The PDK used here is IHP SG13G2 with a modified .lib file: the timing, capacitance and power values were changed, while the .lef, .gds and wire RC files are unchanged. All results below are for the modified .lib, and differ from what the original PDK gives.

## src/rtl/output_fifo_stage.sv

```systemverilog
// output_fifo_stage: tagged FWFT output buffer with valid/ready drain and accumulator narrowing.
// Define OUTPUT_FIFO_SAT_EN for signed saturation on narrowing; otherwise the data is truncated.
module output_fifo_stage #(
    parameter int ACC_WIDTH   = 32,
    parameter int OUT_WIDTH   = 16,
    parameter int COORD_WIDTH = 32,
    parameter int DEPTH       = 8
) (
    input  logic                         clk,
    input  logic                         arst_n_in,
    input  logic                         clear,
    input  logic                         in_valid,
    input  logic [ACC_WIDTH-1:0]         in_data,
    input  logic [COORD_WIDTH-1:0]       in_x,
    input  logic [COORD_WIDTH-1:0]       in_y,
    input  logic [COORD_WIDTH-1:0]       in_ch,
    output logic                         out_valid,
    input  logic                         out_ready,
    output logic [OUT_WIDTH-1:0]         out_data,
    output logic [COORD_WIDTH-1:0]       out_x,
    output logic [COORD_WIDTH-1:0]       out_y,
    output logic [COORD_WIDTH-1:0]       out_ch,
    output logic [$clog2(DEPTH+1)-1:0]   count,
    output logic                         full,
    output logic                         overflow
);
    localparam int AW = $clog2(DEPTH);
    localparam int CW = $clog2(DEPTH+1);

    logic [OUT_WIDTH-1:0]   mem_d  [DEPTH];
    logic [COORD_WIDTH-1:0] mem_x  [DEPTH];
    logic [COORD_WIDTH-1:0] mem_y  [DEPTH];
    logic [COORD_WIDTH-1:0] mem_ch [DEPTH];
    logic [AW-1:0]          wr_ptr, rd_ptr;
    logic [OUT_WIDTH-1:0]   narrow;
    logic                   push, pop;

`ifdef OUTPUT_FIFO_SAT_EN
    logic [ACC_WIDTH-OUT_WIDTH:0] upper;
    logic                         clip;
    assign upper = in_data[ACC_WIDTH-1:OUT_WIDTH-1];
    assign clip  = !(&upper || ~|upper);
    assign narrow = !clip ? in_data[OUT_WIDTH-1:0] :
                    in_data[ACC_WIDTH-1] ? {1'b1, {(OUT_WIDTH-1){1'b0}}} :
                    {1'b0, {(OUT_WIDTH-1){1'b1}}};
`else
    logic unused_hi;
    assign unused_hi = ^in_data;
    assign narrow    = in_data[OUT_WIDTH-1:0];
`endif

    assign full      = count == CW'(DEPTH);
    assign out_valid = count != '0;
    assign pop       = out_valid && out_ready;
    assign push      = in_valid && (!full || pop);
    assign out_data  = mem_d[rd_ptr];
    assign out_x     = mem_x[rd_ptr];
    assign out_y     = mem_y[rd_ptr];
    assign out_ch    = mem_ch[rd_ptr];

    // Entry storage: zeroed by reset, written on accepted push; clear leaves contents alone.
    always_ff @(posedge clk or negedge arst_n_in) begin
        if (!arst_n_in) begin
            for (int i = 0; i < DEPTH; i++) begin
                mem_d[i]  <= '0;
                mem_x[i]  <= '0;
                mem_y[i]  <= '0;
                mem_ch[i] <= '0;
            end
        end else if (!clear && push) begin
            mem_d[wr_ptr]  <= narrow;
            mem_x[wr_ptr]  <= in_x;
            mem_y[wr_ptr]  <= in_y;
            mem_ch[wr_ptr] <= in_ch;
        end
    end

    // Pointers, occupancy and sticky overflow; clear outranks any push or pop.
    always_ff @(posedge clk or negedge arst_n_in) begin
        if (!arst_n_in) begin
            wr_ptr   <= '0;
            rd_ptr   <= '0;
            count    <= '0;
            overflow <= 1'b0;
        end else if (clear) begin
            wr_ptr   <= '0;
            rd_ptr   <= '0;
            count    <= '0;
            overflow <= 1'b0;
        end else begin
            if (push) wr_ptr <= wr_ptr + AW'(1);
            if (pop) rd_ptr <= rd_ptr + AW'(1);
            if (push && !pop) count <= count + CW'(1);
            else if (pop && !push) count <= count - CW'(1);
            if (in_valid && !push) overflow <= 1'b1;
        end
    end
endmodule

```

## config.mk

```make
export PLATFORM = ihp-sg13g2
export DESIGN_NAME = output_fifo_stage
export DESIGN_NICKNAME = d
export VERILOG_FILES = /design/src/rtl/output_fifo_stage.sv
export SDC_FILE = /design/constraint.sdc
export NUM_CORES = 1
export LEC_CHECK = 0
export ABC_CLOCK_PERIOD_IN_PS = 1050
export BUFFER_PORTS_ARGS = -buffer_cell sg13g2_buf_1
export CAP_MARGIN = 10
export CELL_PAD_IN_SITES_DETAIL_PLACEMENT = 0
export CELL_PAD_IN_SITES_GLOBAL_PLACEMENT = 2
export CORE_ASPECT_RATIO = 1.5
export CORE_MARGIN = 17
export CORE_UTILIZATION = 35
export CTS_CLUSTER_DIAMETER = 150
export DETAILED_ROUTE_END_ITERATION = 10
export GPL_ROUTABILITY_DRIVEN = 0
export LIB_FILES = /design/modified/sg13g2_stdcell_typ_1p20V_25C.lib
export PLACE_DENSITY_LB_ADDON = 0.1
export SLEW_MARGIN = 20
export SYNTH_ARGS = -nofsm -noshare
export SYNTH_HDL_FRONTEND = slang
export SYNTH_SLANG_ARGS = --single-unit
```

## constraint.sdc

```tcl
create_clock -name clk -period 1.05 [get_ports clk]
set_input_delay 0.1575 -clock clk [delete_from_list [all_inputs] [get_ports clk]]
set_output_delay 0.1575 -clock clk [all_outputs]
set_load 0.01 [all_outputs]
```

## ihp-sg13g2_excerpts/config.mk

```make
# From ihp-sg13g2/config.mk (excerpt)
# The design's config.mk overrides what is set with ?=.
export DONT_USE_CELLS += \
sg13g2_lgcp_1 \
sg13g2_sighold \
sg13g2_slgcp_1 \
sg13g2_dfrbp_2
export CORE_MARGIN ?= 17.5
export PLACE_DENSITY ?= 0.65
export MIN_ROUTING_LAYER    ?= Metal2
export MAX_ROUTING_LAYER    ?= Metal5
```

## ihp-sg13g2_excerpts/tech.lef

```lef
# From ihp-sg13g2/lef/sg13g2_tech.lef (excerpt)
LAYER Metal2
  TYPE ROUTING ;
  DIRECTION VERTICAL ;
  PITCH 0.48 ;
  WIDTH 0.20 ;
END Metal2
LAYER Metal3
  TYPE ROUTING ;
  DIRECTION HORIZONTAL ;
  PITCH 0.42 ;
  WIDTH 0.20 ;
END Metal3
LAYER Metal4
  TYPE ROUTING ;
  DIRECTION VERTICAL ;
  PITCH 0.48 ;
  WIDTH 0.20 ;
END Metal4
LAYER Metal5
  TYPE ROUTING ;
  DIRECTION HORIZONTAL ;
  PITCH 0.42 ;
  WIDTH 0.20 ;
END Metal5
# From ihp-sg13g2/lef/sg13g2_stdcell.lef (excerpt)
SITE CoreSite
  CLASS CORE ;
  SIZE 0.48 BY 3.78 ;
END CoreSite
```

## ihp-sg13g2_excerpts/setRC.tcl

```tcl
# From ihp-sg13g2/setRC.tcl (excerpt)
# Resistance in kohm and capacitance in pF, per um of wire. Final timing uses extracted values instead.
set_layer_rc -layer Metal2 -resistance 2.53519E-03 -capacitance 1.69121E-04
set_layer_rc -layer Metal3 -resistance 1.54329E-03 -capacitance 1.82832E-04
set_layer_rc -layer Metal4 -resistance 6.31424E-04 -capacitance 1.66454E-04
set_layer_rc -layer Metal5 -resistance 6.84051E-04 -capacitance 8.57431E-05
set_wire_rc -signal -resistance 2.07259E-03 -capacitance 1.73072E-04
set_wire_rc -clock -resistance 2.48603E-03 -capacitance 1.44812E-04
```

## ihp-sg13g2_excerpts/modified/cells.lib

```liberty
/* Modified .lib (not the original IHP SG13G2 values) */
/* An excerpt, not the whole library; the values are the modified ones that the flow read. Cells:
   for some kinds of gate, the type with the most total area after synthesis (run 1). It also covers
   part of the worst setup path after synthesis (run 1). Some of that path's arcs have their delay
   table, with only the index points near the path's slews and loads. Where several tables fit an
   arc's edges, the slowest sets its delay; tables that set no delay on this path are left out. The
   other tables are samples, cut to their first index points. Other cells, attributes and tables are
   omitted. */
/* /design/modified/sg13g2_stdcell_typ_1p20V_25C.lib (modified) */
library (sg13g2_stdcell_typ_1p20V_25C) {
  delay_model : table_lookup;
  capacitive_load_unit (1,pf);
  leakage_power_unit : "1pW";
  time_unit : "1ns";
  voltage_unit : "1V";
  nom_voltage : 1.2;
  power_lut_template (POWER_7x7ds1) {
    variable_1 : input_transition_time;
    variable_2 : total_output_net_capacitance;
  }
  lu_table_template (TIMING_DELAY_7x7ds1) {
    variable_1 : input_net_transition;
    variable_2 : total_output_net_capacitance;
  }
  power_lut_template (passive_POWER_7x1ds1) {
    variable_1 : input_transition_time;
  }
  cell (sg13g2_a21oi_1) {
    area : 9.072;
    cell_leakage_power : 124.78;
    pin (Y) {
      direction : "output";
      function : "!((A1*A2)+B1)";
      max_capacitance : 0.3;
      timing () {
        related_pin : "A1";
        timing_sense : negative_unate;
        timing_type : combinational;
        cell_rise (TIMING_DELAY_7x7ds1) {
          index_1 ("0.0186, 0.0966, 0.174");
          index_2 ("0.001, 0.0234, 0.039");
          values ( \
            "0.0469102, 0.178703, 0.268736", \
            "0.0726478, 0.211162, 0.301619", \
            "0.0867366, 0.238452, 0.33006" \
          );
        }
      }
    }
    pin (A1) {
      direction : "input";
      capacitance : 0.00397837;
    }
    pin (A2) {
      direction : "input";
      capacitance : 0.00402533;
    }
    pin (B1) {
      direction : "input";
      capacitance : 0.00379934;
    }
  }
  cell (sg13g2_and2_1) {
    area : 9.072;
    cell_leakage_power : 154.123;
    pin (X) {
      direction : "output";
      function : "(A*B)";
      max_capacitance : 0.3;
      timing () {
        related_pin : "A";
        timing_sense : positive_unate;
        timing_type : combinational;
        cell_rise (TIMING_DELAY_7x7ds1) {
          index_1 ("0.0186, 0.0966");
          index_2 ("0.001, 0.0234");
          values ( \
            "0.0404415, 0.0824", \
            "0.0600772, 0.102629" \
          );
        }
      }
    }
    pin (A) {
      direction : "input";
      capacitance : 0.0030765;
    }
    pin (B) {
      direction : "input";
      capacitance : 0.00306871;
    }
  }
  cell (sg13g2_buf_1) {
    area : 7.2576;
    cell_leakage_power : 153.341;
    pin (X) {
      direction : "output";
      function : "A";
      max_capacitance : 0.3;
      internal_power () {
        related_pin : "A";
        rise_power (POWER_7x7ds1) {
          index_1 ("0.0186, 0.0966");
          index_2 ("0.001, 0.0234, 0.039");
          values ( \
            "0.00451439, 0.00483829, 0.00482997", \
            "0.00430001, 0.0045655, 0.00462617" \
          );
        }
      }
    }
    pin (A) {
      direction : "input";
      capacitance : 0.00233129;
    }
  }
  cell (sg13g2_buf_16) {
    area : 45.36;
    pin (X) {
      direction : "output";
      function : "A";
      max_capacitance : 4.8;
      timing () {
        related_pin : "A";
        timing_sense : positive_unate;
        timing_type : combinational;
        cell_rise (TIMING_DELAY_7x7ds1) {
          index_1 ("0.0186, 0.0966");
          index_2 ("0.001, 0.3744, 0.624");
          values ( \
            "0.0447757, 0.103954, 0.139202", \
            "0.074888, 0.135021, 0.170195" \
          );
        }
      }
    }
    pin (A) {
      direction : "input";
      capacitance : 0.0175614;
    }
  }
  cell (sg13g2_buf_4) {
    area : 14.5152;
    pin (X) {
      direction : "output";
      function : "A";
      max_capacitance : 1.2;
      timing () {
        related_pin : "A";
        timing_sense : positive_unate;
        timing_type : combinational;
        cell_fall (TIMING_DELAY_7x7ds1) {
          index_1 ("0.0186, 0.0966, 0.174");
          index_2 ("0.001, 0.0936");
          values ( \
            "0.0499557, 0.101317", \
            "0.0798761, 0.132044", \
            "0.09962, 0.153457" \
          );
        }
      }
    }
    pin (A) {
      direction : "input";
      capacitance : 0.00381321;
    }
  }
  cell (sg13g2_buf_8) {
    area : 23.5872;
    pin (X) {
      direction : "output";
      function : "A";
      max_capacitance : 2.4;
      timing () {
        related_pin : "A";
        timing_sense : positive_unate;
        timing_type : combinational;
        cell_fall (TIMING_DELAY_7x7ds1) {
          index_1 ("0.0186, 0.0966");
          index_2 ("0.001, 0.1872, 0.312");
          values ( \
            "0.0504326, 0.102867, 0.131442", \
            "0.0801584, 0.133561, 0.162183" \
          );
        }
      }
    }
    pin (A) {
      direction : "input";
      capacitance : 0.00882275;
    }
  }
  cell (sg13g2_dfrbpq_1) {
    area : 48.9888;
    cell_leakage_power : 918.929;
    pin (Q) {
      direction : "output";
      function : "IQ";
      max_capacitance : 0.3;
      timing () {
        related_pin : "CLK";
        timing_sense : non_unate;
        timing_type : rising_edge;
        cell_fall (TIMING_DELAY_7x7ds1) {
          index_1 ("0.0186, 0.0966");
          index_2 ("0.001, 0.0234");
          values ( \
            "0.135771, 0.184024", \
            "0.168867, 0.217231" \
          );
        }
      }
    }
    pin (CLK) {
      direction : "input";
      capacitance : 0.00243732;
      internal_power () {
        rise_power (passive_POWER_7x1ds1) {
          index_1 ("0.0186, 0.0966, 0.174");
          values ( \
            "0.00773276, 0.00746235, 0.00748083" \
          );
        }
      }
    }
    pin (D) {
      direction : "input";
      capacitance : 0.00124927;
    }
    pin (RESET_B) {
      direction : "input";
      capacitance : 0.00447626;
    }
    ff (IQ,IQN) {
      clear : "RESET_B'";
      clocked_on : "CLK";
      next_state : "D";
    }
  }
  cell (sg13g2_inv_1) {
    area : 5.4432;
    cell_leakage_power : 103.955;
    pin (Y) {
      direction : "output";
      function : "!(A)";
      max_capacitance : 0.3;
      timing () {
        related_pin : "A";
        timing_sense : negative_unate;
        timing_type : combinational;
        cell_rise (TIMING_DELAY_7x7ds1) {
          index_1 ("0.0186, 0.0966");
          index_2 ("0.001, 0.0234, 0.039");
          values ( \
            "0.0125445, 0.0517871, 0.0781636", \
            "0.0242984, 0.0777012, 0.105129" \
          );
        }
      }
    }
    pin (A) {
      direction : "input";
      capacitance : 0.00338359;
    }
  }
  cell (sg13g2_mux2_1) {
    area : 18.144;
    cell_leakage_power : 472.971;
    pin (X) {
      direction : "output";
      function : "(!S*A0)+(S*A1)";
      max_capacitance : 0.3;
      timing () {
        related_pin : "S";
        timing_sense : negative_unate;
        timing_type : combinational;
        when : "(A0 * !A1)";
        cell_fall (TIMING_DELAY_7x7ds1) {
          index_1 ("0.0186, 0.0966, 0.174");
          index_2 ("0.001, 0.0234, 0.039");
          values ( \
            "0.0817781, 0.120764, 0.142078", \
            "0.101475, 0.140418, 0.161805", \
            "0.114027, 0.1529, 0.174375" \
          );
        }
      }
      internal_power () {
        related_pin : "S";
        rise_power (POWER_7x7ds1) {
          index_1 ("0.0186, 0.0966, 0.174");
          index_2 ("0.001, 0.0234");
          values ( \
            "0.00907677, 0.00945737", \
            "0.00898543, 0.00934673", \
            "0.00895423, 0.00924473" \
          );
        }
      }
    }
    pin (A0) {
      direction : "input";
      capacitance : 0.00266933;
    }
    pin (A1) {
      direction : "input";
      capacitance : 0.00276923;
    }
    pin (S) {
      direction : "input";
      capacitance : 0.0048483;
    }
  }
  cell (sg13g2_nand3b_1) {
    area : 12.7008;
    pin (Y) {
      direction : "output";
      function : "!(!A_N*B*C)";
      max_capacitance : 0.3;
      timing () {
        related_pin : "B";
        timing_sense : negative_unate;
        timing_type : combinational;
        cell_fall (TIMING_DELAY_7x7ds1) {
          index_1 ("0.0186, 0.0966");
          index_2 ("0.001, 0.0234");
          values ( \
            "0.0466721, 0.159709", \
            "0.0672532, 0.187529" \
          );
        }
      }
    }
    pin (A_N) {
      direction : "input";
      capacitance : 0.00224479;
    }
    pin (B) {
      direction : "input";
      capacitance : 0.00300282;
    }
    pin (C) {
      direction : "input";
      capacitance : 0.00301974;
    }
  }
  cell (sg13g2_nand4_1) {
    area : 10.8864;
    cell_leakage_power : 101.645;
    pin (Y) {
      direction : "output";
      function : "!(A*B*C*D)";
      max_capacitance : 0.3;
    }
    pin (A) {
      direction : "input";
      capacitance : 0.00289974;
    }
    pin (B) {
      direction : "input";
      capacitance : 0.00304044;
    }
    pin (C) {
      direction : "input";
      capacitance : 0.00305936;
    }
    pin (D) {
      direction : "input";
      capacitance : 0.00302933;
    }
  }
  cell (sg13g2_nor2_1) {
    area : 7.2576;
    cell_leakage_power : 82.9235;
    pin (Y) {
      direction : "output";
      function : "!(A+B)";
      max_capacitance : 0.3;
    }
    pin (A) {
      direction : "input";
      capacitance : 0.00285824;
    }
    pin (B) {
      direction : "input";
      capacitance : 0.00274392;
    }
  }
  cell (sg13g2_nor2b_2) {
    area : 12.7008;
    pin (Y) {
      direction : "output";
      function : "!(A+!B_N)";
      max_capacitance : 0.6;
      timing () {
        related_pin : "B_N";
        timing_sense : positive_unate;
        timing_type : combinational;
        cell_fall (TIMING_DELAY_7x7ds1) {
          index_1 ("0.0186, 0.0966");
          index_2 ("0.001, 0.0468, 0.078");
          values ( \
            "0.0413293, 0.0765684, 0.0978845", \
            "0.0630356, 0.098894, 0.12025" \
          );
        }
      }
    }
    pin (A) {
      direction : "input";
      capacitance : 0.00533135;
    }
    pin (B_N) {
      direction : "input";
      capacitance : 0.00251964;
    }
  }
  cell (sg13g2_o21ai_1) {
    area : 9.072;
    cell_leakage_power : 154.501;
    pin (Y) {
      direction : "output";
      function : "!((A1+A2)*B1)";
      max_capacitance : 0.3;
      timing () {
        related_pin : "A1";
        timing_sense : negative_unate;
        timing_type : combinational;
        cell_rise (TIMING_DELAY_7x7ds1) {
          index_1 ("0.0186, 0.0966");
          index_2 ("0.001, 0.0234");
          values ( \
            "0.0414417, 0.138649", \
            "0.0591159, 0.15874" \
          );
        }
      }
    }
    pin (A1) {
      direction : "input";
      capacitance : 0.00397843;
    }
    pin (A2) {
      direction : "input";
      capacitance : 0.00394191;
    }
    pin (B1) {
      direction : "input";
      capacitance : 0.00378736;
    }
  }
  cell (sg13g2_or2_1) {
    area : 9.072;
    cell_leakage_power : 204.513;
    pin (X) {
      direction : "output";
      function : "(A+B)";
      max_capacitance : 0.3;
      timing () {
        related_pin : "A";
        timing_sense : positive_unate;
        timing_type : combinational;
        cell_rise (TIMING_DELAY_7x7ds1) {
          index_1 ("0.0186, 0.0966, 0.174");
          index_2 ("0.001, 0.0234, 0.039");
          values ( \
            "0.0428387, 0.0929792, 0.125988", \
            "0.0710831, 0.121621, 0.154671", \
            "0.0892977, 0.140497, 0.173515" \
          );
        }
      }
    }
    pin (A) {
      direction : "input";
      capacitance : 0.00246875;
    }
    pin (B) {
      direction : "input";
      capacitance : 0.00229712;
    }
  }
  cell (sg13g2_xnor2_1) {
    area : 14.5152;
    cell_leakage_power : 206.453;
    pin (Y) {
      direction : "output";
      function : "!(A^B)";
      max_capacitance : 0.3;
      timing () {
        related_pin : "A";
        timing_sense : non_unate;
        timing_type : combinational;
        cell_rise (TIMING_DELAY_7x7ds1) {
          index_1 ("0.0186, 0.0966");
          index_2 ("0.001, 0.0234");
          values ( \
            "0.0473246, 0.162181", \
            "0.0712859, 0.190167" \
          );
        }
      }
    }
    pin (A) {
      direction : "input";
      capacitance : 0.00545314;
    }
    pin (B) {
      direction : "input";
      capacitance : 0.00493566;
    }
  }
}
```

The following results are with the modified .lib, not the original.
Word-level counts from Yosys, hierarchy flattened. Cells that the tools add are included.

Register bits after elaboration: 907. Output and inout bits: 119. Logic and storage cells: 92. Bits of input ports: 133.

Add/sub/neg operators: 4. Equal/unequal tests: 1. Magnitude comparators: 3. Muxes and demuxes: 29. Reductions and logical operators: 17. Bitwise gates (word level): 2.

Operator list (number): bitwise mux 256 bit (3); binary-select mux 32 bit (select 3 bit) (3); two-way mux 32 bit (7); bitwise mux 128 bit (1); demux 32 bit (select 3 bit) (1); binary-select mux 16 bit (select 3 bit) (1); demux 16 bit (select 3 bit) (1); two-way mux 16 bit (3); two-way mux 3 bit (4); two-way mux 4 bit (3); >= comparator 4 bit (second input constant) (2); NOT 3 -> 4 bit (2); logical AND 1 bit (7); adder 3 x 1 -> 3 bit (second input constant) (2); nonzero test 2 bit (3); adder 4 x 1 -> 4 bit (second input constant) (1); equality test 4 bit (second input constant) (1); logical NOT 1 bit (4); less-than comparator 4 x 1 -> 1 bit (second input constant) (1); nonzero test 4 bit (1); subtractor 4 x 1 -> 4 bit (second input constant) (1); nonzero test 3 bit (1); two-way mux 1 bit (2); logical OR 1 bit (1).

Longest topological paths before layout. Gate-level depths: netlist (run 1).

Word-level depth: 9. Depth in mapped cells: 10. Depth with buffers taken out: 5.

Least setup slack after synthesis (run 1). OpenSTA, ideal clock, no wires.

Path type: register -> register. Start: register count[1]. End: register mem_ch[128] (netlist bit). Path slack: 0.094 ns. Clock period less this slack: 0.956 ns. Arrival: 0.853 ns. Data required time: 0.947 ns. Stages on the path, launching flop included: 11. Setup time: 0.103 ns. Path buffers: 5. Path through: dfrbpq_1 > buf_8 > nor3_2 > nand3b_1 > buf_4 > nor2b_2 > nand4_1 > buf_4 > buf_16 > buf_16 > mux2_1.

Cells in the longest elaborated chain, start to end: 5. Elaborated cells between the ends (all ways): 7. Those cells by class: 1 x eq/ne; 6 x reduce/logical.

RTL lines: start: declaration (RTL line 23) `output logic [$clog2(DEPTH+1)-1:0] count,`; start signal: assignment (RTL line 93) `if (push && !pop) count <= count + CW'(1);`; start signal: assignment (RTL line 94) `else if (pop && !push) count <= count - CW'(1);`; equality test 4 bit or nonzero test 4 bit (tied branches) (RTL line 52, 53); logical NOT 1 bit or logical AND 1 bit (tied branches) (RTL line 55, 54); logical OR 1 bit (*) (RTL line 55) `assign push = in_valid && (!full || pop);`; logical AND 1 bit (*) (RTL line 55); logical AND 1 bit (*) (RTL line 70) `end else if (!clear && push) begin`; end signal: indexed assignment (RTL line 74) `mem_ch[wr_ptr] <= in_ch;`; end: declaration (RTL line 33) `logic [COORD_WIDTH-1:0] mem_ch [DEPTH];`.

Every way passes the cells marked *; elsewhere a longest branch is shown, timed or not. A chain may end at the register's enable or synchronous reset.

Final worst setup path (run 1).
Start: register rd_ptr[0]. End: output port out_y[25].

Cells in the longest elaborated chain, start to end: 4.

RTL lines: start: declaration (RTL line 34) `logic [AW-1:0] wr_ptr, rd_ptr;`; start signal: assignment (RTL line 92) `if (pop) rd_ptr <= rd_ptr + AW'(1);`; NOT 3 -> 4 bit (not written as such) (RTL line 58) `assign out_y = mem_y[rd_ptr];`; binary-select mux 32 bit (select 3 bit) (RTL line 58); two-way mux 32 bit (not written as such) (2 in a row) (RTL line 58); end: declaration (RTL line 21) `output logic [COORD_WIDTH-1:0] out_y,`.

No other way between the ends. The select of a mux whose other input is x is not followed.

Cells and area after synthesis (run 1), for the excerpt's cell types.
Cells by type: dfrbpq_1 (number 907, total area 44432.8 um^2); mux2_1 (number 1010, total area 18325.4 um^2); buf_1 (number 163, total area 1183.0 um^2); buf_16 (number 24, total area 1088.6 um^2); buf_8 (number 42, total area 990.7 um^2); buf_4 (number 29, total area 420.9 um^2); nor2_1 (number 12, total area 87.1 um^2); a21oi_1 (number 7, total area 63.5 um^2); o21ai_1 (number 7, total area 63.5 um^2); xnor2_1 (number 4, total area 58.1 um^2); nand4_1 (number 5, total area 54.4 um^2); nand3b_1 (number 3, total area 38.1 um^2); and2_1 (number 2, total area 18.1 um^2); or2_1 (number 2, total area 18.1 um^2); inv_1 (number 3, total area 16.3 um^2); nor2b_2 (number 1, total area 12.7 um^2); other types (13) (number 298, total area 9258.9 um^2); all cells (number 2519, total area 76130.4 um^2).

Slew, load and delay along the worst setup path after synthesis (run 1). OpenSTA, ideal clock, no wires.

Path type: register -> register. Clock arrival at the launching flip-flop: 0.0000 ns.

Arc by arc: dfrbpq_1 (timing arc CLK to Q, edges rise to fall, input slew 0.0000 ns, load capacitance 0.0187 pF, arc delay 0.1659 ns, output arrival 0.1659 ns); buf_8 (timing arc A to X, edges fall to fall, input slew 0.0573 ns, load capacitance 0.0357 pF, arc delay 0.0751 ns, output arrival 0.2410 ns); nor3_2 (timing arc A to Y, edges fall to rise, input slew 0.0240 ns, load capacitance 0.0133 pF, arc delay 0.0747 ns, output arrival 0.3157 ns); nand3b_1 (timing arc B to Y, edges rise to fall, input slew 0.0714 ns, load capacitance 0.0036 pF, arc delay 0.0746 ns, output arrival 0.3902 ns); buf_4 (timing arc A to X, edges fall to fall, input slew 0.0522 ns, load capacitance 0.0196 pF, arc delay 0.0732 ns, output arrival 0.4635 ns); nor2b_2 (timing arc B_N to Y, edges fall to fall, input slew 0.0248 ns, load capacitance 0.0117 pF, arc delay 0.0513 ns, output arrival 0.5148 ns); nand4_1 (timing arc C to Y, edges fall to rise, input slew 0.0212 ns, load capacitance 0.0040 pF, arc delay 0.0358 ns, output arrival 0.5506 ns); buf_4 (timing arc A to X, edges rise to rise, input slew 0.0346 ns, load capacitance 0.0338 pF, arc delay 0.0850 ns, output arrival 0.6356 ns); buf_16 (timing arc A to X, edges rise to rise, input slew 0.0406 ns, load capacitance 0.1348 pF, arc delay 0.0746 ns, output arrival 0.7101 ns); buf_16 (timing arc A to X, edges rise to rise, input slew 0.0382 ns, load capacitance 0.0489 pF, arc delay 0.0600 ns, output arrival 0.7701 ns); mux2_1 (timing arc S to X, edges rise to fall, input slew 0.0216 ns, load capacitance 0.0013 pF, arc delay 0.0830 ns, output arrival 0.8531 ns).

Arrival: 0.8531 ns. Data required time: 0.9469 ns. Path slack: 0.0938 ns.

The following results are with the modified .lib, not the original.
==> results.py, run 1 <==
metrics = {
    "synth": {
        "synthesis.area_sq_um": 76100,
        "synth_top_area_share_pct": 58.4,
        "synth_nets": 2652,
        "yosys_register_bits": 907,
        "yosysMostFrequentCell": "mux2_1",
        "seq_area_frac_synth_pct": 58.4,
        "synth.area.top_cells": "dfrbpq_1, mux2_1, mux4_1",
        "ys_warn_count": 1,
        "synth_cells": 2519,
        "synth_top_area_cell": "dfrbpq_1",
        "avgSynthCellArea_sq_um": 30.2,
        "synth_commonest_cells": "mux2_1, dfrbpq_1, mux4_1, buf_1, buf_8",
        "synth_ff_type": "dfrbpq_1",
        "yosysUniqueCellTypes": 29,
    },
    "floorplanning": {
        "placementRows": 150,
        "die_w_microns": 415,
        "ios": 252,
        "core_area_sq_um": 216000,
        "die_h_microns": 605,
        "n_tap_cell": 0,
        "start_util_pct": 35.3,
        "dieArea_sq_um": 251000,
    },
    "place": {
        "dp_slack_ns": -0.205,
        "port_buffers": 235,
        "place_area_sq_um": 80400,
        "hpwlAfterDp_mm": 114,
    },
    "detailed_routing": {
        "firstDrtPassIters": 4,
        "drc_errors": 0,
        "route.metal3.wl_mm": 71.2,
        "wl_mm": 156,
        "vias": 23026,
        "first_iter_violations": 727,
        "dr.max_layer_used": "Metal5",
        "wl_metal2_mm": 83.9,
        "wl_per_cell_microns": 47.1,
        "routed_via_density": 6.96,
        "route.metal4.wl_microns": 768,
        "ant_nets": 0,
    },
    "flow_run": {
        "cap_violations": 0,
    },
    "pwr": {
        "combPwrFrac_pct": 26.1,
        "power.switching_mw": 22.3,
        "leakagePower_nw": 10800,
        "netSwitchingFraction_pct": 22.6,
        "ir_drop_mv": 16.1,
        "p_per_area_nw_per_um2": 1050,
        "p_int_mw": 76.5,
        "pwr-share-clk_pct": 30.8,
        "seqPwrFrac_pct": 43.0,
        "power_mw": 98.9,
    },
    "layout": {
        "drive_gt1_share_pct": 22.0,
        "diodes": 0,
        "areaGrowthSynthToFinish_pct": 23.6,
        "fin_nets": 3428,
        "finalInstanceArea_sq_um": 94100,
        "fin_util_pct": 43.7,
    },
    "timing": {
        "final-setup-viol-count": 124,
        "fin_crit_sh_pct": 119,
        "timing.final.hold_violations": 0,
        "tightest_slew_ns": 0.192,
        "worst_slack_ns": -0.202,
        "rsz0062_at_grt": "yes",
        "period_minus_slack_ns": 1.25,
        "fmax_mhz": 799,
        "slew_violations": 0,
        "slew_headroom_pct": 92.4,
        "tns_ns": -17.29,
        "skew_ns": 0.00860,
        "drv_fanout": 1,
    },
    "worst_setup_path": {
        "crit_required_ns": 0.89,
        "critPathMaxStageDelay_ns": 0.18,
        "crit_arrival_ns": 1.09,
        "slowest_stage": "dfrbpq_2",
        "crit_chain": "buf_16 > buf_2 > buf_16 > buf_4 > mux4_1 > mux2_2 > buf_2",
        "cp_max_fo": 7,
        "critPathKind": "reg -> out",
        "worst_setup_path_start_kind": "register",
        "r2r_slack_ns": 0.03,
        "critPathCaptureType": "output port",
    },
    "grt": {
        "antenna_found_initial": 1,
        "grt_max_degree": 17,
        "grt_pass1_wl_mm": 230,
        "grt_usage_pct": 7.99,
        "grt_pass1_vias": 27004,
        "overflow": 0,
    },
    "clock_tree": {
        "htreeDepth": 5,
        "cts_buffer_depth": 4,
        "clock-sinks": 907,
        "cts_inserted_buffers": 163,
        "clk_latency_ns": 0.32,
        "clkTransAtPathRegs_ns": 0.02,
        "cts-root-buf": "buf_16",
        "cts_tree": "done",
    },
    "min_path": {
        "worstHoldPathType": "in -> reg",
    },
    "outcome": {
        "status": "finished with violations",
        "violations": "fanout limit, setup timing",
    },
}
==> per-layer routing <==
metal / global-route usage (%) / up-vias
Metal1: - / 11889
Metal2: 19.0 / 11047
Metal3: 13.3 / 88
Metal4: 0.0213 / 2
Metal5: 0 / -
==> path summary, 6_finish.rpt <==
check,endpoint,from,cells past startpoint
max reg2reg,mem_y[58],count[0],9
min reg2reg,mem_y[173],mem_y[173],1
min,wr_ptr[1],in_valid,5
max in group asynchronous,mem_ch[31],arst_n_in,7
min in group asynchronous,mem_d[3],arst_n_in,3
max,out_y[25],rd_ptr[0],7
==> power by group through the flow <==
stage	sequential (mW)	combinational (mW)	clock [mW]
after floorplan	41.7	16.0	0
after global placement	42.4	21.9	0
after detailed placement	42.8	22.0	0
after CTS	42.6	25.1	30.9
after global routing	43.1	27.7	32.2
final	42.5	25.8	30.5
==> kinds of logic after synthesis <==
kind of cell,Yosys count,synth area share (%)
multiplexers,1234,35.3
flip-flops,907,58.4
buffers and inverters,300,5.32
AND/OR/NAND/NOR,52,0.634
AO/OA/AOI/OAI,18,0.243
XOR/XNOR,8,0.153
==> flip-flops by register name (all words and copies together), names as in the netlist <==
name	flops
count	4
mem_ch	256
mem_d	128
mem_x	256
mem_y	256
overflow	1
rd_ptr	3
wr_ptr	3
==> critical path: cells and delay by family (launching register included) <==
family	cells	cell delay, ns
buffers and inverters	5	0.37
multiplexers	2	0.22
flip-flops	1	0.18
==> what timing repair did <==
item                       in CTS  in global routing
setup buffers                  20                 30
setup endpoints to repair     329                627
pin swaps                       3                  8
hold endpoints to repair      899                  0
gates resized for setup       284                170
hold buffers                  113                  0
==> through the flow <==
stage	hold slack (ns)	std cells
after CTS	0.0370	3287
after floorplan	0.228	2519
after global routing	0.0586	3308
after detailed placement	0.236	2976
after global placement	0.235	2973
final	0.130	3308
==> cell usage in the layout (no fill, tap or decap), types with 5 or more instances in the layout <==
cell type and instances:
a21oi_1 6, buf_1 298, buf_16 233, buf_2 172
buf_4 66, buf_8 203, dfrbpq_1 901, dfrbpq_2 6
dlygate4sd3_1 113, mux2_1 973, mux2_2 37, mux4_1 224
nand2_1 6, nand4_1 5, nor2_1 12, o21ai_1 7
==> final cells by class <==
class	count	area [sq um]
Fill cell	11711	121000
Clock buffer	177	8030
Multi-Input combinational cell	1312	27800
Inverter	3	16.3
Clock inverter	1	10.9
Sequential cell	907	44400
Timing Repair Buffer	908	13900
Note: power is estimated with default switching activity, not from simulation.
==> run 2: changes to the inputs <==
--- a/config.mk
+++ b/config.mk
@@ -5,7 +5,7 @@
 export SDC_FILE = /design/constraint.sdc
 export NUM_CORES = 1
 export LEC_CHECK = 0
-export ABC_CLOCK_PERIOD_IN_PS = 1050
+export ABC_CLOCK_PERIOD_IN_PS = 1000
 export BUFFER_PORTS_ARGS = -buffer_cell sg13g2_buf_1
 export CAP_MARGIN = 10
 export CELL_PAD_IN_SITES_DETAIL_PLACEMENT = 0
==> constraint.sdc (replaced) <==
create_clock -name clk -period 1 [get_ports clk]
set_input_delay 0.15 -clock clk [delete_from_list [all_inputs] [get_ports clk]]
set_output_delay 0.15 -clock clk [all_outputs]
set_load 0.01 [all_outputs]
The following results are with the modified .lib, not the original.
==> run 2 against run 1 <==
Effect of this change: critical path depth grew 1; the flow still finishes with violations (fanout limit, setup timing); highest routed layer unchanged; register-to-register slack lost 0.06 ns; core utilization grew 1.1 points; worst hold slack gained 0.015 ns; total power grew 4.3%; sequential share of layout area shrank 1.1 points.
==> results.py, run 2 (synthesized netlist as in run 1, its figures left out) <==
metrics = {
    "worst_setup_path": {
        "worst_setup_path_start_kind": "register",
        "reg2reg_to": "mem_x[192]",
        "r2r-start": "count[2]",
        "cp_max_fo": 8,
        "crit_required_ns": 0.85,
        "r2r_slack_ns": -0.03,
        "ff2ff_path_depth": 10,
        "critPathKind": "reg -> out",
        "crit_arrival_ns": 1.09,
        "critPathCaptureType": "output port",
    },
    "grt": {
        "antenna_found_initial": 2,
        "grt_pass1_vias": 27278,
        "overflow": 0,
        "grt_pass1_wl_mm": 231,
        "grt_usage_pct": 8.00,
        "grt_max_degree": 17,
    },
    "clock_tree": {
        "cts-root-buf": "buf_16",
        "htreeDepth": 5,
        "clk_latency_ns": 0.32,
        "cts_tree": "done",
        "clkTransAtPathRegs_ns": 0.02,
        "cts_inserted_buffers": 163,
        "cts_buffer_depth": 4,
        "clock-sinks": 907,
    },
    "timing": {
        "fin_crit_sh_pct": 124,
        "skew_ns": 0.00729,
        "period_minus_slack_ns": 1.24,
        "tns_ns": -24.85,
        "timing.final.hold_violations": 0,
        "fmax_mhz": 804,
        "tightest_slew_ns": 0.246,
        "final-setup-viol-count": 302,
        "worst_slack_ns": -0.244,
        "rsz0062_at_grt": "yes",
        "slew_headroom_pct": 90.2,
        "drv_fanout": 1,
        "slew_violations": 0,
    },
    "layout": {
        "final_cell_mix": "mux2_1, dfrbpq_1, buf_1, buf_16, mux4_1",
        "areaGrowthSynthToFinish_pct": 26.6,
        "final_common_cell": "mux2_1",
        "fin_nets": 3497,
        "diodes": 0,
        "drive_gt1_share_pct": 22.4,
        "largestRegisters": "mem_ch x256, mem_x x256, mem_y x256",
        "final.fill_count": 11595,
    },
    "floorplanning": {
        "core_area_sq_um": 216000,
        "placementRows": 150,
        "n_tap_cell": 0,
        "start_util_pct": 35.3,
        "die_w_microns": 415,
        "dieArea_sq_um": 251000,
        "ios": 252,
        "die_h_microns": 605,
    },
    "detailed_routing": {
        "vias": 23153,
        "wl_mm": 156,
        "routed_via_density": 6.86,
        "drc_errors": 0,
        "ant_nets": 0,
        "firstDrtPassIters": 4,
        "first_iter_violations": 675,
        "wl_per_cell_microns": 46.2,
    },
    "min_path": {
        "hold-path-endpoint": "rd_ptr[2]",
        "holdCritStartpoint": "out_ready",
        "holdPathStages": 5,
        "worstHoldPathType": "in -> reg",
    },
    "pwr": {
        "leakagePower_nw": 10700,
        "p_per_area_nw_per_um2": 1070,
        "ir_drop_mv": 17.6,
        "power_mw": 103,
    },
    "outcome": {
        "violations": "fanout limit, setup timing",
        "status": "finished with violations",
    },
    "flow_run": {
        "cap_violations": 0,
    },
    "place": {
        "hpwlAfterDp_mm": 115,
        "port_buffers": 235,
    },
}
## run 2: what timing repair did
action                                 CTS  global route
setup buffers                           33            61
endpoints found under the hold margin  901             0
gates resized for setup                306           187
pin swaps                                5            10
hold buffers                           113             0
setup endpoints to repair              628           785
## run 2: routing by layer
layer | GRT usage (%) | up-vias | routed length [microns]
Metal1 | - | 12036 | -
Metal2 | 19.1 | 11066 | 84400
Metal3 | 13.4 | 47 | 70900
Metal4 | 0 | 4 | 726
Metal5 | 0 | - | 28
## run 2: worst max-delay path by stage
stage / startpoint / end / slack (ns)
2_1_floorplan: count[1] / mem_ch[128] / 0.04
3_3_place_gp: out_ready / mem_y[12] / -0.20
3_5_place_dp: rd_ptr[0] / out_ch[27] / -0.32
4_1_cts: rd_ptr[0] / out_ch[20] / -0.38
5_1_grt: rd_ptr[0] / out_data[2] / -0.41
6_report: rd_ptr[0] / out_y[14] / -0.24
## run 2: critical path: stages (launching register included)
cell,delay (ns)
dfrbpq_2,0.18
buf_2,0.07
buf_8,0.06
buf_16,0.06
buf_16,0.05
buf_16,0.06
mux4_1,0.13
mux2_1,0.09
buf_2,0.07
## run 2: layout make-up
class / count / area (sq um) / area share [%]
Multi-Input combinational cell: 1312 / 27700 / 28.8
Clock inverter: 1 / 10.9 / 0.0113
Sequential cell: 907 / 44400 / 46.1
Inverter: 3 / 16.3 / 0.0169
Timing Repair Buffer: 977 / 16200 / 16.8
Clock buffer: 177 / 8030 / 8.33
## run 2: report_power, final
group	internal, mW	switching, mW	total [mW]
combinational	17.4	9.02	26.5
clock	20.4	11.6	32.0
sequential	42.0	2.64	44.7
total	79.8	23.3	103
## run 2: metrics by stage
stage	cells	hold slack [ns]	util [%]	instance area (sq um)	setup slack, ns
after global placement	2995	0.235	37.6	81100	-0.197
after global routing	3377	0.0681	44.7	96400	-0.415
after detailed placement	2999	0.236	37.7	81200	-0.316
final	3377	0.145	44.7	96400	-0.244
after CTS	3323	0.0379	43.5	93800	-0.380
after floorplan	2519	0.228	-	76100	0.0439
==> run 3: changes to the inputs <==
--- a/config.mk
+++ b/config.mk
@@ -12,7 +12,7 @@
 export CELL_PAD_IN_SITES_GLOBAL_PLACEMENT = 2
 export CORE_ASPECT_RATIO = 1.5
 export CORE_MARGIN = 17
-export CORE_UTILIZATION = 35
+export CORE_UTILIZATION = 43
 export CTS_CLUSTER_DIAMETER = 150
 export DETAILED_ROUTE_END_ITERATION = 10
 export GPL_ROUTABILITY_DRIVEN = 0
The following results are with the modified .lib, not the original.
==> run 3 against run 2 <==
Effect of this change: the run still ends with fanout limit, setup timing unresolved; setup slack better by 0.035 ns; routed wire length is 3.9% lower; core utilization is 11 points higher; total power up 0.39%; maximum frequency rose by 2.9%; critical path type unchanged; highest routed layer unchanged.
==> results.py, run 3 (synthesized netlist as in run 1, its figures left out) <==
metrics = {
    "detailed_routing": {
        "wl_per_cell_microns": 44.0,
        "firstDrtPassIters": 4,
        "wl_mm": 150,
        "drc_errors": 0,
        "ant_nets": 0,
        "first_iter_violations": 909,
        "vias": 23437,
        "routed_via_density": 6.88,
    },
    "pwr": {
        "power.switching_mw": 23.3,
        "power_mw": 104,
        "pwr-share-clk_pct": 30.8,
        "ir_drop_mv": 23.3,
        "combPwrFrac_pct": 26.0,
        "p_int_mw": 80.3,
        "p_per_area_nw_per_um2": 1060,
        "leakagePower_nw": 7650,
        "netSwitchingFraction_pct": 22.5,
        "seqPwrFrac_pct": 43.2,
    },
    "timing": {
        "rsz0062_at_grt": "yes",
        "period_minus_slack_ns": 1.21,
        "fin_crit_sh_pct": 121,
        "drv_fanout": 1,
        "slew_violations": 0,
        "worst_slack_ns": -0.209,
        "timing.final.hold_violations": 0,
        "skew_ns": 0.0234,
        "fmax_mhz": 827,
        "final-setup-viol-count": 545,
        "tightest_slew_ns": 0.279,
        "slew_headroom_pct": 88.9,
        "hold_slack_ns": 0.0845,
    },
    "place": {
        "hpwlAfterDp_mm": 109,
        "dp.cells": 2982,
        "port_buffers": 235,
    },
    "min_path": {
        "hold-path-endpoint": "overflow",
        "holdPathStages": 3,
        "holdCritStartpoint": "clear",
        "worstHoldPathType": "in -> reg",
    },
    "floorplanning": {
        "core_area_sq_um": 175000,
        "die_w_microns": 378,
        "ios": 252,
        "start_util_pct": 43.5,
        "placementRows": 135,
        "dieArea_sq_um": 207000,
        "die_h_microns": 549,
        "n_tap_cell": 0,
    },
    "layout": {
        "fin_nets": 3528,
        "largestRegisters": "mem_ch x256, mem_x x256, mem_y x256",
        "final.fill_count": 8329,
        "areaGrowthSynthToFinish_pct": 28.2,
        "layout.cells.non_filler": 3408,
        "drive_gt1_share_pct": 22.4,
        "final_cell_mix": "mux2_1, dfrbpq_1, buf_1, buf_16, mux4_1",
        "diodes": 0,
        "final_common_cell": "mux2_1",
    },
    "worst_setup_path": {
        "r2r_slack_ns": -0.13,
        "cp_max_fo": 7,
        "critPathMaxStageDelay_ns": 0.20,
        "crit_chain": "buf_16 > buf_16 > buf_8 > mux4_1 > mux2_2 > buf_2",
        "crit_required_ns": 0.85,
        "reg2reg_to": "mem_x[52]",
        "slowest_stage": "dfrbpq_2",
        "worst_setup_path_start_kind": "register",
        "critPathKind": "reg -> out",
        "r2r-start": "count[0]",
        "ff2ff_path_depth": 12,
        "crit_top_cell": "buf_16",
        "crit_arrival_ns": 1.06,
        "critPathCaptureType": "output port",
    },
    "grt": {
        "grt_pass1_wl_mm": 221,
        "overflow": 0,
        "antenna_found_initial": 0,
        "grt_pass1_vias": 26782,
        "grt_usage_pct": 9.20,
        "grt_max_degree": 17,
    },
    "clock_tree": {
        "clk_latency_ns": 0.33,
        "clock-sinks": 907,
        "cts_inserted_buffers": 163,
        "cts_buffer_depth": 4,
        "htreeDepth": 5,
        "clkTransAtPathRegs_ns": 0.02,
        "cts_tree": "done",
        "cts-root-buf": "buf_16",
    },
    "outcome": {
        "violations": "fanout limit, setup timing",
        "status": "finished with violations",
    },
    "flow_run": {
        "cap_violations": 0,
    },
}
-- run 3: changes by cell type in the layout (fill, tap and decap cells not counted), moves of 5 or more --
cell,previous run,this run
buf_2,189,175
buf_1,333,356
buf_8,182,175
mux2_2,31,36
mux2_1,979,974
buf_16,293,323
-- run 3: what timing repair did --
item,CTS,global route
endpoints found under the setup margin,754,539
endpoints found under the hold margin,876,1
hold buffers,112,1
resized for setup,256,354
pin swaps,8,7
setup buffers,42,110
-- run 3: how the worst max path moves through the flow --
stage	start	end	slack, ns	cells past startpoint
after global routing	rd_ptr[0]	out_y[16]	-0.36	6
after floorplan	count[1]	mem_ch[128]	0.04	10
final	rd_ptr[0]	out_x[13]	-0.21	6
after CTS	rd_ptr[0]	out_y[6]	-0.34	6
after detailed placement	arst_n_in	mem_d[75]	-0.22	6
after global placement	out_ready	mem_x[133]	-0.1	7
-- run 3: critical path: cells and delay by family, from the launching register on --
family                 cells  cell delay, ns
buffers and inverters      4            0.30
flip-flops                 1            0.20
multiplexers               2            0.23
-- run 3: layout make-up --
| type | instances | area [sq um] | share of cell area, % |
|---|---|---|---|
| Clock buffer | 177 | 8030 | 8.22 |
| Clock inverter | 1 | 10.9 | 0.0112 |
| Inverter | 3 | 16.3 | 0.0167 |
| Multi-Input combinational cell | 1312 | 27700 | 28.4 |
| Sequential cell | 907 | 44400 | 45.5 |
| Timing Repair Buffer | 1008 | 17400 | 17.8 |
-- run 3: routing by layer --
layer / track usage, % / wire (microns)
Metal5: 0 / 11
Metal4: 0.00400 / 314
Metal3: 15.4 / 67700
Metal2: 22.0 / 81900
-- run 3: power groups by stage --
| stage | sequential, mW | clock [mW] | combinational, mW |
|---|---|---|---|
| global route | 45.3 | 33.6 | 28.7 |
| finish | 44.7 | 31.9 | 27.0 |
| global placement | 44.6 | 0 | 22.6 |
| CTS | 44.8 | 32.2 | 24.2 |
| floorplan | 43.8 | 0 | 16.8 |
| detailed placement | 45.0 | 0 | 22.7 |
-- run 3: per-stage QoR --
step                util (%)  cell area [sq um]  setup TNS [ns]  setup slack [ns]
finish                  55.7              97600          -34.23            -0.209
CTS                     53.1              93100          -33.47            -0.335
floorplan                  -              76100               0            0.0439
detailed placement      46.0              80500          -67.63            -0.218
global route            55.7              97600          -59.25            -0.360
global placement        46.0              80500          -27.00           -0.0978
